$ cat config.mk
export PLATFORM = ihp-sg13g2
export DESIGN_NAME = led_pattern_engine
export DESIGN_NICKNAME = d
export VERILOG_FILES = /design/src/rtl/led_pkg.sv /design/src/rtl/led_tick_gen.sv /design/src/rtl/led_pattern_engine.sv
export SDC_FILE = /design/constraint.sdc
export NUM_CORES = 1
export LEC_CHECK = 0
export ABC_AREA = 0
export BUFFER_PORTS_ARGS = -buffer_cell sg13g2_buf_2
export CAP_MARGIN = 10
export CORE_MARGIN = 24
export CORE_UTILIZATION = 61
export DETAILED_ROUTE_END_ITERATION = 10
export PLACE_DENSITY = 0.82
export REMOVE_ABC_BUFFERS = 1
export SYNTH_ARGS = -nofsm -noshare
export SYNTH_HDL_FRONTEND = slang
export SYNTH_SLANG_ARGS = --single-unit
$ cat constraint.sdc
create_clock -name clk -period 1.8 [get_ports clk]
set_input_delay 0.18 -clock clk [delete_from_list [all_inputs] [get_ports clk]]
set_output_delay 0.18 -clock clk [all_outputs]
set_load 0.01 [all_outputs]
$ cat src/rtl/led_pkg.sv
// Shared encodings for the LED pattern engine: animation modes and bounce direction.
package led_pkg;

    localparam logic [1:0] MODE_ROT_L   = 2'b00;
    localparam logic [1:0] MODE_ROT_R   = 2'b01;
    localparam logic [1:0] MODE_BOUNCE  = 2'b10;
    localparam logic [1:0] MODE_JOHNSON = 2'b11;

    typedef enum logic {
        DIR_LEFT  = 1'b0,
        DIR_RIGHT = 1'b1
    } dir_t;

endpackage

$ cat src/rtl/led_tick_gen.sv
// Step-rate prescaler: emits a one-cycle tick every max(TICK_DIV >> speed_sel, 1) enabled cycles.
module led_tick_gen #(
    parameter int TICK_DIV = 25_000_000
) (
    input  logic       clk,
    input  logic       rst_n,
    input  logic       enable,
    input  logic       clear,
    input  logic [1:0] speed_sel,
    output logic       tick
);

    localparam int CW = $clog2(TICK_DIV + 1);
    localparam logic [CW-1:0] DIV = CW'(TICK_DIV);

    logic [CW-1:0] count;
    logic [CW-1:0] shifted;
    logic [CW-1:0] period;
    logic          wrap;

    // Using >= rather than == lets a mid-count speed-up wrap on the very next edge.
    always_comb begin
        shifted = DIV >> speed_sel;
        period  = (shifted == '0) ? CW'(1) : shifted;
        wrap    = (count >= period - CW'(1));
    end

    assign tick = enable && !clear && wrap;

    always_ff @(posedge clk or negedge rst_n) begin
        if (!rst_n) begin
            count <= '0;
        end else if (clear) begin
            count <= '0;
        end else if (enable) begin
            if (wrap) count <= '0;
            else      count <= count + CW'(1);
        end
    end

endmodule

$ cat src/rtl/led_pattern_engine.sv
// WIDTH-bit LED animator: rotate left/right, bounce and Johnson fill/drain,
// stepped by led_tick_gen, with pause and a synchronous pattern load that overrides stepping.
module led_pattern_engine #(
    parameter int               WIDTH        = 8,
    parameter int               TICK_DIV     = 25_000_000,
    parameter logic [WIDTH-1:0] INIT_PATTERN = WIDTH'('h1F)
) (
    input  logic             clk,
    input  logic             rst_n,
    input  logic             enable,
    input  logic [1:0]       mode,
    input  logic [1:0]       speed_sel,
    input  logic             load,
    input  logic [WIDTH-1:0] load_data,
    output logic [WIDTH-1:0] leds,
    output logic             step_pulse
);

    import led_pkg::*;

    logic             tick;
    dir_t             dir;
    dir_t             next_dir;
    logic [WIDTH-1:0] next_leds;
    logic [WIDTH-1:0] rot_l;
    logic [WIDTH-1:0] rot_r;

    led_tick_gen #(
        .TICK_DIV (TICK_DIV)
    ) u_tick_gen (
        .clk       (clk),
        .rst_n     (rst_n),
        .enable    (enable),
        .clear     (load),
        .speed_sel (speed_sel),
        .tick      (tick)
    );

    assign rot_l = {leds[WIDTH-2:0], leds[WIDTH-1]};
    assign rot_r = {leds[0], leds[WIDTH-1:1]};

    // Bounce looks at the pre-step value so the end LED is shown once before reversing.
    always_comb begin
        next_leds = leds;
        next_dir  = DIR_LEFT;
        case (mode)
            MODE_ROT_L: next_leds = rot_l;
            MODE_ROT_R: next_leds = rot_r;
            MODE_BOUNCE: begin
                if (dir == DIR_LEFT && leds[WIDTH-1]) begin
                    next_dir  = DIR_RIGHT;
                    next_leds = rot_r;
                end else if (dir == DIR_RIGHT && leds[0]) begin
                    next_dir  = DIR_LEFT;
                    next_leds = rot_l;
                end else begin
                    next_dir  = dir;
                    next_leds = (dir == DIR_LEFT) ? rot_l : rot_r;
                end
            end
            default: next_leds = {leds[WIDTH-2:0], ~leds[WIDTH-1]};
        endcase
    end

    always_ff @(posedge clk or negedge rst_n) begin
        if (!rst_n) begin
            leds       <= INIT_PATTERN;
            dir        <= DIR_LEFT;
            step_pulse <= 1'b0;
        end else if (load) begin
            leds       <= load_data;
            dir        <= DIR_LEFT;
            step_pulse <= 1'b0;
        end else begin
            step_pulse <= tick;
            if (tick) leds <= next_leds;
            if (mode != MODE_BOUNCE) dir <= DIR_LEFT;
            else if (tick)           dir <= next_dir;
        end
    end

endmodule

* After elaboration in Yosys (flattened, before gate mapping)
Index checks and enable logic that the tools add are counted.
** Operators by class
- Magnitude comparators :: 1
- Bitwise logic cells :: 2
- Add/sub/neg operators :: 2
- Shift-type cells :: 1
- Muxes and demuxes :: 17
- Reduce and logical (&&, ||, !) cells :: 11
- Equal/unequal tests :: 4
** Operators with widths (count)
- 2-to-1 mux 25 bit :: 4
- 2-to-1 mux 8 bit :: 5
- adder 25 x 1 -> 25 bit, second input constant :: 1
- greater-or-equal comparator 25 bit :: 1
- zero test 25 bit :: 1
- >> shifter 25 x 2 -> 25 bit, first input constant :: 1
- subtractor 25 x 1 -> 25 bit, second input constant :: 1
- one-hot mux 8 bit (3 select lines) :: 1
- 2-to-1 mux 1 bit :: 7
- != test 5 bit, second input constant :: 1
- logical AND 1 bit :: 4
- nonzero test 2 bit :: 2
- nonzero test 3 bit :: 1
- equality test 2 x 1 -> 1 bit, second input constant :: 1
- equality test 2 bit, second input constant :: 1
- zero test 2 bit :: 1
- != test 2 bit, second input constant :: 1
- NOT 1 bit :: 2
- AND reduction 2 bit :: 1
- zero test 1 bit :: 1
** Storage, ports and cells
- Register bits after elaboration :: 35
- Output and inout bits :: 9
- Logic and storage cells :: 42
- Input port bits :: 16

* Depth between registers and ports, before layout
Gate-level depths: netlist (run 1).
- Depth in word-level cells :: 9
- Depth in mapped cells :: 11
- Gate-level depth less buffers :: 7

* By module
Synthesis (run 1) repeated with hierarchy kept, for this count alone.
** Second synthesis, totals
- Cell total of the unflattened synthesis :: 302
- Area total of the unflattened synthesis :: 4448.6 um^2
** By module, submodules not included
- led_tick_gen :: cells each 216, seq. area each 1224.7 um^2, times used 1, area an instance 3233.1 um^2
- led_pattern_engine :: cells each 86, seq. area each 489.9 um^2, times used 1, area an instance 1215.5 um^2

* Worst setup path before layout (run 1)
OpenSTA, ideal clock, no wires.
- Path kind :: register -> register
- Start point :: reg u_tick_gen.count[14]
- End point :: reg u_tick_gen.count[5]
- Slack :: 0.369 ns
- Stages on the path, launching flop included :: 11
- Buffers on the path :: 3
- Required time :: 1.680 ns
- Arrival :: 1.311 ns
- Period minus slack after synthesis :: 1.431 ns
- Setup time :: 0.120 ns
- Path through :: dfrbpq_1 buf_8 nor2b_2 a22oi_1 nand3b_1 a221oi_1 a221oi_1 buf_4 o21ai_1 buf_8 nor2_1
** Between the ends
- Word-level cells in the longest chain between the ends :: 4
** Ends and longest elaborated chain
- start: declaration :: line led_tick_gen.sv:16 : logic [CW-1:0] count;
- start signal: assignment :: line led_tick_gen.sv:37 : else count <= count + CW'(1);
- greater-or-equal comparator 25 bit :: line led_tick_gen.sv:25 : wrap = (count >= period - CW'(1));
- 2-to-1 mux 25 bit :: line led_tick_gen.sv:36 : if (wrap) count <= '0;
- 2-to-1 mux 25 bit :: line led_tick_gen.sv:35 : end else if (enable) begin
- 2-to-1 mux 25 bit :: line led_tick_gen.sv:33 : end else if (clear) begin
No other way between the ends. The select of a mux whose other input is x is not followed.
A chain may end at the register's enable or synchronous reset.

* Worst setup path in the final report (run 1)
- Start point :: reg u_tick_gen.count[0]
- End point :: reg u_tick_gen.count[22]
** Between the ends
- Word-level cells in the longest chain between the ends :: 4
- Elaborated cells on any way between the ends :: 5
- Those cells by class :: add/sub (1); order compare (1); mux (3)
** Ends and longest elaborated chain (line)
- adder 25 x 1 -> 25 bit / greater-or-equal comparator 25 bit (equally long branches) :: led_tick_gen.sv:37, led_tick_gen.sv:25
- 2-to-1 mux 25 bit * :: led_tick_gen.sv:36
- 2-to-1 mux 25 bit * :: led_tick_gen.sv:35
- 2-to-1 mux 25 bit * :: led_tick_gen.sv:33
Mark *: on every way between the ends. The rest lies on a longest branch, timed or not. The select of a mux whose other input is x is not followed.

==> flow_summary.ini, run 1 <==
[run_status]
outcome = finished clean

[timing]
timing.setup.tns_ns = 0
fmax_mhz = 621
rsz0062_at_grt = false
hold_viol_final = 0
fin_worst_skew_ns = 0.0102
setup_violations = 0
drv_fanout = 0
worstMarginPinSlew_ns = 0.330
fin_crit_ns = 1.61
finalCritPeriodShare_pct = 89.4
final-max-slew-violation-count = 0
relSlewSlack_pct = 86.8

[synthesis]
yosysTopAreaCellShare_pct = 34.1
yosysSeqAreaShare_pct = 34.1
synth.area.top_cells = dfrbpq_1 34%, o21ai_1 6.3%, nor2_1 5.5%
synth_most_common_cell = nor2_1
synth_largest_area_cell = dfrbpq_1
yosys_most_used_dff = dfrbpq_1
synth_commonest_cells = 38 x nor2_1, 35 x dfrbpq_1, 35 x nand2_1, 35 x o21ai_1, 27 x nand3_1
yosysWarnings = 1
syn-instance-count = 378
ys_seq_elements = 35
ys_types = 32
avgSynthCellArea_um2 = 13.3
syn-cell-area_um2 = 5030

[power_and_ir_drop]
comb_power_share_pct = 11.3
vdd_drop_max_mv = 3.05
p_int_mw = 1.35
seq_power_share_pct = 65.6
power.leakage_nw = 176
p_sw_share_pct = 20.1
power.density_nw_per_um2 = 313
switching_power_mw = 0.339
p_clk_share_pct = 23.1

[route]
metal4_length_um = 781
wl_metal3_um = 4470
wl_per_cell_um = 24.3
drt-total-wl_um = 10400
viasPerCell = 6.86
route.vias.total = 2948
first_pass_iters = 5
drt-initial-drc-count = 289
final_antenna_net_count = 0
drt-metal2-wl_um = 5140
drcViolationCount = 0

[floorplanning]
rows = 23
start_util_pct = 63.7
die_x_um = 139
nWellTaps = 0
die_area_um2 = 19300
io_pins = 25
core_um2 = 7890
die_h_um = 139

[final_layout]
num-nets-final = 443
antennaDiodeCount = 0
area_growth_pct = 7.33
fill_cells = 422
drive_above_1_share_pct = 9.30
final_area_um2 = 5390
final_util_pct = 68.4

[global_route]
grt_first_pass_wirelength_um = 17400
grt_max_degree = 9
track_usage_pct = 7.69
grt_pass1_vias = 2860
antenna_found_initial = 0
grt-ovfl-total = 0

[clock_tree]
cts_max_level = 3
cts_tree = built
hold_buffers = 0
clkSinkCount = 35
clk_pin_slew_ns = 0.05
clock_latency_ns = 0.23
cts-buffers-inserted = 9
cts_root_buf = buf_4
cts.path.max_buffers = 2

[placement]
gp_congestion = 0.513
dp_hpwl_um = 8160
placed_area_um2 = 5230
port_buffers = 24

[setup_path]
cp_common_cell = nand3_1
path_class = reg -> reg
cp_slowest_cell = or4_1
crit_path_end_kind = register
cpPeakStageDelay_ns = 0.33
cp_max_fo = 5
cp.arrival_ns = 1.72
path_cells = nand3_1 > or4_1 > nor4_2 > buf_1 > nand3_1 > nor2_1 > nand4_1 > nand3_1
critPathLaunchType = register
critical_path_required_ns = 1.91

[job]
drv_cap = 0

[hold_path]
hp-class = in -> reg
-- stage by stage --
stage	setup WS, ns	power [mW]	cells	hold slack [ns]
6_report	0.191	1.69	430	0.139
5_1_grt	0.0268	1.76	430	0.119
3_5_place_dp	0.0673	1.31	416	0.318
3_3_place_gp	0.106	1.30	416	0.318
2_1_floorplan	0.196	1.22	357	0.239
4_1_cts	0.197	1.70	430	0.124
-- path summary, 6_finish.rpt --
path                                                  from                          endpoint  slack, ns  cells past startpoint
min in group asynchronous                            rst_n                   dir$_DFFE_PN0P_       0.19                      1
max in group asynchronous                            rst_n               leds[1]$_DFFE_PN1P_       1.28                      2
setup reg to reg           u_tick_gen.count[0]$_DFFE_PN0P_  u_tick_gen.count[22]$_DFFE_PN0P_       0.19                      8
hold / removal                                load_data[5]               leds[5]$_DFFE_PN0P_       0.14                      3
setup / recovery           u_tick_gen.count[0]$_DFFE_PN0P_  u_tick_gen.count[22]$_DFFE_PN0P_       0.19                      8
hold reg to reg            u_tick_gen.count[0]$_DFFE_PN0P_   u_tick_gen.count[0]$_DFFE_PN0P_       0.34                      2
-- placed cells by master, fill, tap and decap left out, types with 2 or more instances in the layout --
cell type / instances
and3_1: 2
xor2_1: 9
inv_1: 30
nor2b_1: 9
a22oi_1: 17
nor2_1: 38
a221oi_1: 12
a21o_1: 12
buf_4: 9
a21oi_1: 18
buf_1: 32
dfrbpq_1: 35
nand2b_1: 11
mux2_1: 3
o21ai_1: 35
nand3_1: 27
and2_1: 13
xnor2_1: 5
nand2_1: 34
or2_1: 3
nand3b_1: 4
nor3_1: 13
nand4_1: 23
nor4_1: 2
buf_2: 27
-- metal layers --
layer | vias up | GRT usage, % | share of wire [%]
Metal1 | 1472 | - | -
Metal3 | 154 | 11.9 | 43
Metal2 | 1315 | 19.6 | 49
Metal5 | - | 0 | 0.49
Metal4 | 7 | 0.191 | 7.5
-- sequential cells by signal, summed over array words and instances (netlist names) --
| name | flops |
|---|---|
| leds | 8 |
| u_tick_gen.count | 25 |
| step_pulse | 1 |
| dir | 1 |
-- area by class of cell --
| type | instances | area [um^2] | share of cell area [%] |
|---|---|---|---|
| clock inverter | 5 | 27.2 | 0.505 |
| timing repair buffer | 59 | 477 | 8.85 |
| clock buffer | 9 | 131 | 2.42 |
| multi-input combinational | 297 | 2910 | 53.9 |
| sequential | 35 | 1710 | 31.8 |
| inverter | 25 | 136 | 2.52 |
-- power by group through the flow --
stage | Combinational (mW) | Clock (mW) | Sequential [mW]
3_5_place_dp | 0.187 | 0 | 1.12
3_3_place_gp | 0.181 | 0 | 1.12
6_report | 0.191 | 0.390 | 1.11
2_1_floorplan | 0.105 | 0 | 1.12
5_1_grt | 0.212 | 0.437 | 1.11
4_1_cts | 0.188 | 0.401 | 1.11
-- critical path: cells and delay by family (launching register included) --
kind | cells | cell delay, ns
flops | 1 | 0.22
buf+inv | 1 | 0.17
simple gates | 7 | 1.11
-- what timing repair did --
| action | CTS | global route |
|---|---|---|
| setup endpoints to repair | 0 | 1 |
| setup buffers | 0 | 0 |
| gates resized for setup | 0 | 1 |
-- logic make-up after synthesis --
logic type / share of synthesized area [%]
AOI/OAI and AO/OA: 19.7
xor gates and xnor gates: 4.04
and+or+nand+nor: 32.9
muxes: 1.08
DFF: 34.1
buffers and inverters: 8.09
(Power assumes the default switching activity.)
==> run 2: changes to the inputs <==
--- a/config.mk
+++ b/config.mk
@@ -6,12 +6,15 @@
 export NUM_CORES = 1
 export LEC_CHECK = 0
 export ABC_AREA = 0
-export BUFFER_PORTS_ARGS = -buffer_cell sg13g2_buf_2
 export CAP_MARGIN = 10
+export CELL_PAD_IN_SITES_DETAIL_PLACEMENT = 1
+export CELL_PAD_IN_SITES_GLOBAL_PLACEMENT = 2
 export CORE_MARGIN = 24
-export CORE_UTILIZATION = 61
+export CORE_UTILIZATION = 40
 export DETAILED_ROUTE_END_ITERATION = 10
-export PLACE_DENSITY = 0.82
+export DONT_BUFFER_PORTS = 1
+export MAX_ROUTING_LAYER = Metal4
+export PLACE_DENSITY_LB_ADDON = 0.1
 export REMOVE_ABC_BUFFERS = 1
 export SYNTH_ARGS = -nofsm -noshare
 export SYNTH_HDL_FRONTEND = slang
==> run 2 against run 1 <==
Against the previous run:
- clock power is 3% higher
- total power is 1.6% lower
- global-route usage is 1.5 points higher
- non-clock buffer count is 27 lower
- critical endpoint is now u_tick_gen.count[24]$_DFFE_PN0P_
- highest routed layer is now Metal4
- setup slack worse by 0.075 ns
==> flow_summary.ini, run 2 (same netlist as run 1, synthesis figures left out) <==
[power_and_ir_drop]
vdd_drop_max_mv = 2.73
p_int_mw = 1.33
switching_power_mw = 0.327
p_clk_share_pct = 24.1
comb_power_share_pct = 9.1
seq_power_share_pct = 66.8
power.leakage_nw = 417
p_sw_share_pct = 19.7
power.density_nw_per_um2 = 321

[placement]
detailedPlace.worstSlack_ns = -0.0525
dp.cells = 386
gp_congestion = 0.625
port_buffers = 0
dp_hpwl_um = 9430

[job]
drv_cap = 0

[run_status]
outcome = finished clean

[floorplanning]
die_h_um = 160
start_util_pct = 41.0
io_pins = 25
rows = 29
core_um2 = 12300
nWellTaps = 0
die_x_um = 160
die_area_um2 = 25600

[setup_path]
critPathBufInv = 1
cp.arrival_ns = 1.80
cp_slowest_cell = or4_1
crit_path_end_kind = register
critical_path_required_ns = 1.92
path_cells = nand3_1 > or4_1 > nor4_2 > buf_1 > nand4_1 > nor3_1 > xnor2_1 > nor2_1
cp_top_family = simple AND/OR/NAND/NOR gates
cp_max_fo = 5
path_class = reg -> reg
cpPeakStageDelay_ns = 0.32
startpoint = u_tick_gen.count[8]$_DFFE_PN0P_
critPathLaunchType = register
timing.rr.start = u_tick_gen.count[8]$_DFFE_PN0P_

[route]
drcViolationCount = 0
metal4_length_um = 250
drt-initial-drc-count = 167
viasPerCell = 6.91
drt-metal2-wl_um = 6230
drt-total-wl_um = 12300
wl_per_cell_um = 30.6
wl_metal3_um = 5870
route.vias.total = 2785
final_antenna_net_count = 0
first_pass_iters = 6

[timing]
drv_fanout = 0
final-max-slew-violation-count = 0
timing.setup.tns_ns = 0
setup_slack_ns = 0.116
fin_worst_skew_ns = 0.00763
fmax_mhz = 594
relSlewSlack_pct = 86.4
hold_viol_final = 0
fin_crit_ns = 1.68
setup_violations = 0
finalCritPeriodShare_pct = 93.6
worstMarginPinSlew_ns = 0.340

[final_layout]
regMostFlops = u_tick_gen.count
largest_reg_flops = 25
area_growth_pct = 3.10
final_cell_mix = 37 x nor2_1, 35 x o21ai_1, 35 x nand2_1, 35 x dfrbpq_1, 29 x inv_1
num-nets-final = 416
fill_cells = 925
final_common_cell = nor2_1
top_regs = u_tick_gen.count (25), leds (8)
antennaDiodeCount = 0
finalNonFillerCells = 403
drive_above_1_share_pct = 4.47

[clock_tree]
clock_latency_ns = 0.23
cts_max_level = 3
clkSinkCount = 35
cts.path.max_buffers = 2
cts_root_buf = buf_4
cts_tree = built
cts-buffers-inserted = 9
clk_pin_slew_ns = 0.04

[hold_path]
hp-class = in -> async

[global_route]
grt-ovfl-total = 0
track_usage_pct = 9.20
grt_pass1_vias = 2967
grt_first_pass_wirelength_um = 19500
grt_max_degree = 36
antenna_found_initial = 0
==> run 2: cell types whose count changed in the layout (fill, tap and decap cells not counted), sizes merged <==
cell and delta:
buf -28, dlygate4sd3 +1
==> run 2: path summary, 6_finish.rpt <==
path / to / slack (ns) / depth (start not counted)
setup / recovery: u_tick_gen.count[24]$_DFFE_PN0P_ / 0.12 / 8
min in group clk: leds[5]$_DFFE_PN0P_ / 0.06 / 2
setup reg to reg: u_tick_gen.count[24]$_DFFE_PN0P_ / 0.12 / 8
max in group asynchronous: u_tick_gen.count[19]$_DFFE_PN0P_ / 1.72 / 0
hold reg to reg: u_tick_gen.count[2]$_DFFE_PN0P_ / 0.35 / 2
hold / removal: u_tick_gen.count[9]$_DFFE_PN0P_ / 0.05 / 0
==> run 2: power groups by stage <==
| stage | clock network, mW | registers [mW] | logic (mW) |
|---|---|---|---|
| 2_1_floorplan | 0 | 1.12 | 0.105 |
| 3_3_place_gp | 0 | 1.12 | 0.147 |
| 3_5_place_dp | 0 | 1.12 | 0.149 |
| 4_1_cts | 0.410 | 1.11 | 0.150 |
| 5_1_grt | 0.446 | 1.11 | 0.173 |
| 6_report | 0.400 | 1.11 | 0.152 |
==> run 2: routing by layer <==
metal	vias up	track usage, %	part of all wire [%]
Metal5	-	-	0
Metal4	0	0	2.0
Metal3	56	11.3	48
Metal2	1302	15.7	50
Metal1	1427	-	-
==> run 2: cell type report <==
| class | count | area [um^2] | share of cell area [%] |
|---|---|---|---|
| Multi-Input combinational cell | 297 | 2910 | 56.1 |
| Sequential cell | 35 | 1710 | 33.1 |
| Clock buffer | 9 | 131 | 2.52 |
| Timing Repair Buffer | 32 | 263 | 5.08 |
| Clock inverter | 5 | 27.2 | 0.525 |
| Inverter | 25 | 138 | 2.66 |
==> run 2: per-stage QoR <==
step                      hold WS (ns)  cell area [um^2]  power (mW)  utilization (%)
after floorplan                  0.239              4760        1.22                -
after detailed placement         0.263              4980        1.27             40.6
after global routing            0.0354              5180        1.73             42.3
after global placement           0.262              4980        1.27             40.6
after CTS                       0.0115              5150        1.67             42.0
final                           0.0476              5180        1.66             42.3
==> run 2: timing repair <==
action | 4_1_cts | 5_1_grt
endpoints found under the setup margin | 5 | 6
hold buffers | 0 | 1
hold endpoints to repair | 0 | 1
pin swaps | 1 | 2
setup buffers | 1 | 1
gates cloned | 0 | 0
gates resized for setup | 1 | 4
==> run 3: changes to the inputs <==
--- a/config.mk
+++ b/config.mk
@@ -13,6 +13,7 @@
 export CORE_UTILIZATION = 40
 export DETAILED_ROUTE_END_ITERATION = 10
 export DONT_BUFFER_PORTS = 1
+export GPL_TIMING_DRIVEN = 0
 export MAX_ROUTING_LAYER = Metal4
 export PLACE_DENSITY_LB_ADDON = 0.1
 export REMOVE_ABC_BUFFERS = 1
==> run 3 against run 2 <==
Against the previous run:
- worst hold slack got worse by 0.0014 ns
- die area did not move
- largest cell class unchanged
- routed wire length fell by 0.16%
- largest power group unchanged
==> flow_summary.ini, run 3 (same netlist as run 1, synthesis figures left out) <==
[global_route]
grt_pass1_vias = 2896
track_usage_pct = 9.24
grt_first_pass_wirelength_um = 19700
grt_max_degree = 36
grt-ovfl-total = 0
antenna_found_initial = 0

[setup_path]
crit_path_end_kind = register
cp_top_family = simple AND/OR/NAND/NOR gates
timing.rr.start = u_tick_gen.count[0]$_DFFE_PN0P_
path_class = reg -> reg
cpPeakStageDelay_ns = 0.34
critPathBufInv = 1
reg2reg_depth = 8
cp_max_fo = 5
critical_path_required_ns = 1.92
r2r_slack_ns = 0.14
cp.arrival_ns = 1.78
path_cells = nand3_1 > or4_1 > nor4_2 > nand4_1 > buf_2 > nor3_1 > xnor2_1 > nor2_1
cp_slowest_cell = or4_1
r2r_end = u_tick_gen.count[24]$_DFFE_PN0P_
critPathLaunchType = register

[timing]
fin_worst_skew_ns = 0.00846
final-max-slew-violation-count = 0
setup_violations = 0
hold_viol_final = 0
fin_crit_ns = 1.66
relSlewSlack_pct = 85.5
worstMarginPinSlew_ns = 0.364
worst_hold_slack_ns = 0.0461
rsz0062_at_grt = true
drv_fanout = 0
finalCritPeriodShare_pct = 92.2
fmax_mhz = 602

[route]
metal4_length_um = 401
drcViolationCount = 0
viasPerCell = 6.99
first_pass_iters = 4
route.vias.total = 2802
drt-metal2-wl_um = 6450
wl_metal3_um = 5470
drt-initial-drc-count = 99
drt-total-wl_um = 12300
wl_per_cell_um = 30.7
top_layer_used = Metal4
final_antenna_net_count = 0

[power_and_ir_drop]
power.leakage_nw = 418
vdd_drop_max_mv = 3.26
switching_power_mw = 0.334
power.density_nw_per_um2 = 322
p_int_mw = 1.34
p_sw_share_pct = 20.0
power_mw = 1.67
comb_power_share_pct = 9.2
p_clk_share_pct = 24.5
seq_power_share_pct = 66.3

[clock_tree]
clock_latency_ns = 0.23
cts_tree = built
cts_root_buf = buf_4
cts_max_level = 3
clk_pin_slew_ns = 0.05
cts-buffers-inserted = 9
clkSinkCount = 35
cts.path.max_buffers = 2

[run_status]
outcome = finished clean

[final_layout]
antennaDiodeCount = 0
area_growth_pct = 3.29
final_area_um2 = 5190
num-nets-final = 414
largest_reg_flops = 25
top_regs = u_tick_gen.count (25), leds (8)
final_util_pct = 42.3
drive_above_1_share_pct = 6.23
regMostFlops = u_tick_gen.count
final_common_cell = nor2_1
final_cell_mix = 38 x nor2_1, 35 x o21ai_1, 34 x nand2_1

[hold_path]
hp-class = in -> async

[placement]
port_buffers = 0
gp_congestion = 0.616
dp_hpwl_um = 8930
placed_area_um2 = 4900

[floorplanning]
die_h_um = 160
start_util_pct = 41.0
die_x_um = 160
io_pins = 25
core_um2 = 12300
die_area_um2 = 25600
nWellTaps = 0
rows = 29

[job]
drv_cap = 0
==> run 3: changes by cell type in the layout (fill, tap and decap cells not counted), sizes merged <==
cell / change
buf: -2
==> run 3: final cells by class <==
class	instances	area, um^2
inverters	25	136
fillers	927	7070
clock buffers	9	131
clock inverters	5	27.2
repair buffers	30	269
multi-input cells	297	2910
flip-flops and latches	35	1720
==> run 3: power by group through the flow <==
stage	logic (mW)	registers [mW]	clock network (mW)
after global routing	0.174	1.11	0.455
after CTS	0.151	1.11	0.422
after global placement	0.134	1.13	0
final	0.154	1.11	0.409
after detailed placement	0.148	1.12	0
after floorplan	0.105	1.12	0
==> run 3: how the worst max path moves through the flow <==
stage,startpoint,endpoint,slack [ns],depth (start not counted)
floorplan,u_tick_gen.count[15]$_DFFE_PN0P_,u_tick_gen.count[10]$_DFFE_PN0P_,0.20,7
global placement,u_tick_gen.count[23]$_DFFE_PN0P_,u_tick_gen.count[6]$_DFFE_PN0P_,-0.41,6
detailed placement,u_tick_gen.count[15]$_DFFE_PN0P_,u_tick_gen.count[18]$_DFFE_PN0P_,-0.30,9
CTS,u_tick_gen.count[15]$_DFFE_PN0P_,u_tick_gen.count[2]$_DFFE_PN0P_,0.01,10
global route,u_tick_gen.count[13]$_DFFE_PN0P_,u_tick_gen.count[15]$_DFFE_PN0P_,-0.06,9
finish,u_tick_gen.count[0]$_DFFE_PN0P_,u_tick_gen.count[24]$_DFFE_PN0P_,0.14,8
==> run 3: per-stage QoR <==
stage | setup TNS (ns) | std cells | worst slack, ns
2_1_floorplan | 0 | 357 | 0.196
3_3_place_gp | -6.74 | 357 | -0.406
3_5_place_dp | -3.37 | 377 | -0.303
4_1_cts | 0 | 395 | 0.0103
5_1_grt | -0.131 | 401 | -0.0633
6_report | 0 | 401 | 0.140
==> run 3: per-layer routing <==
layer	global-route usage, %	up-vias
Metal5	-	-
Metal2	16.7	1336
Metal3	10.4	55
Metal1	-	1411
Metal4	0.262	0
==> run 3: what timing repair did <==
action / in CTS / in global routing
setup endpoints to repair: 19 / 32
hold endpoints to repair: 0 / 1
pin swaps: 3 / 6
hold buffers: 0 / 1
resized for setup: 1 / 13
setup buffers: 4 / 6
==> run 3: worst reg2reg max path: stages (launching register included) <==
cell	delay (ns)
dfrbpq_1	0.22
nand3_1	0.19
or4_1	0.34
nor4_2	0.27
nand4_1	0.16
buf_2	0.11
nor3_1	0.10
xnor2_1	0.11
nor2_1	0.04
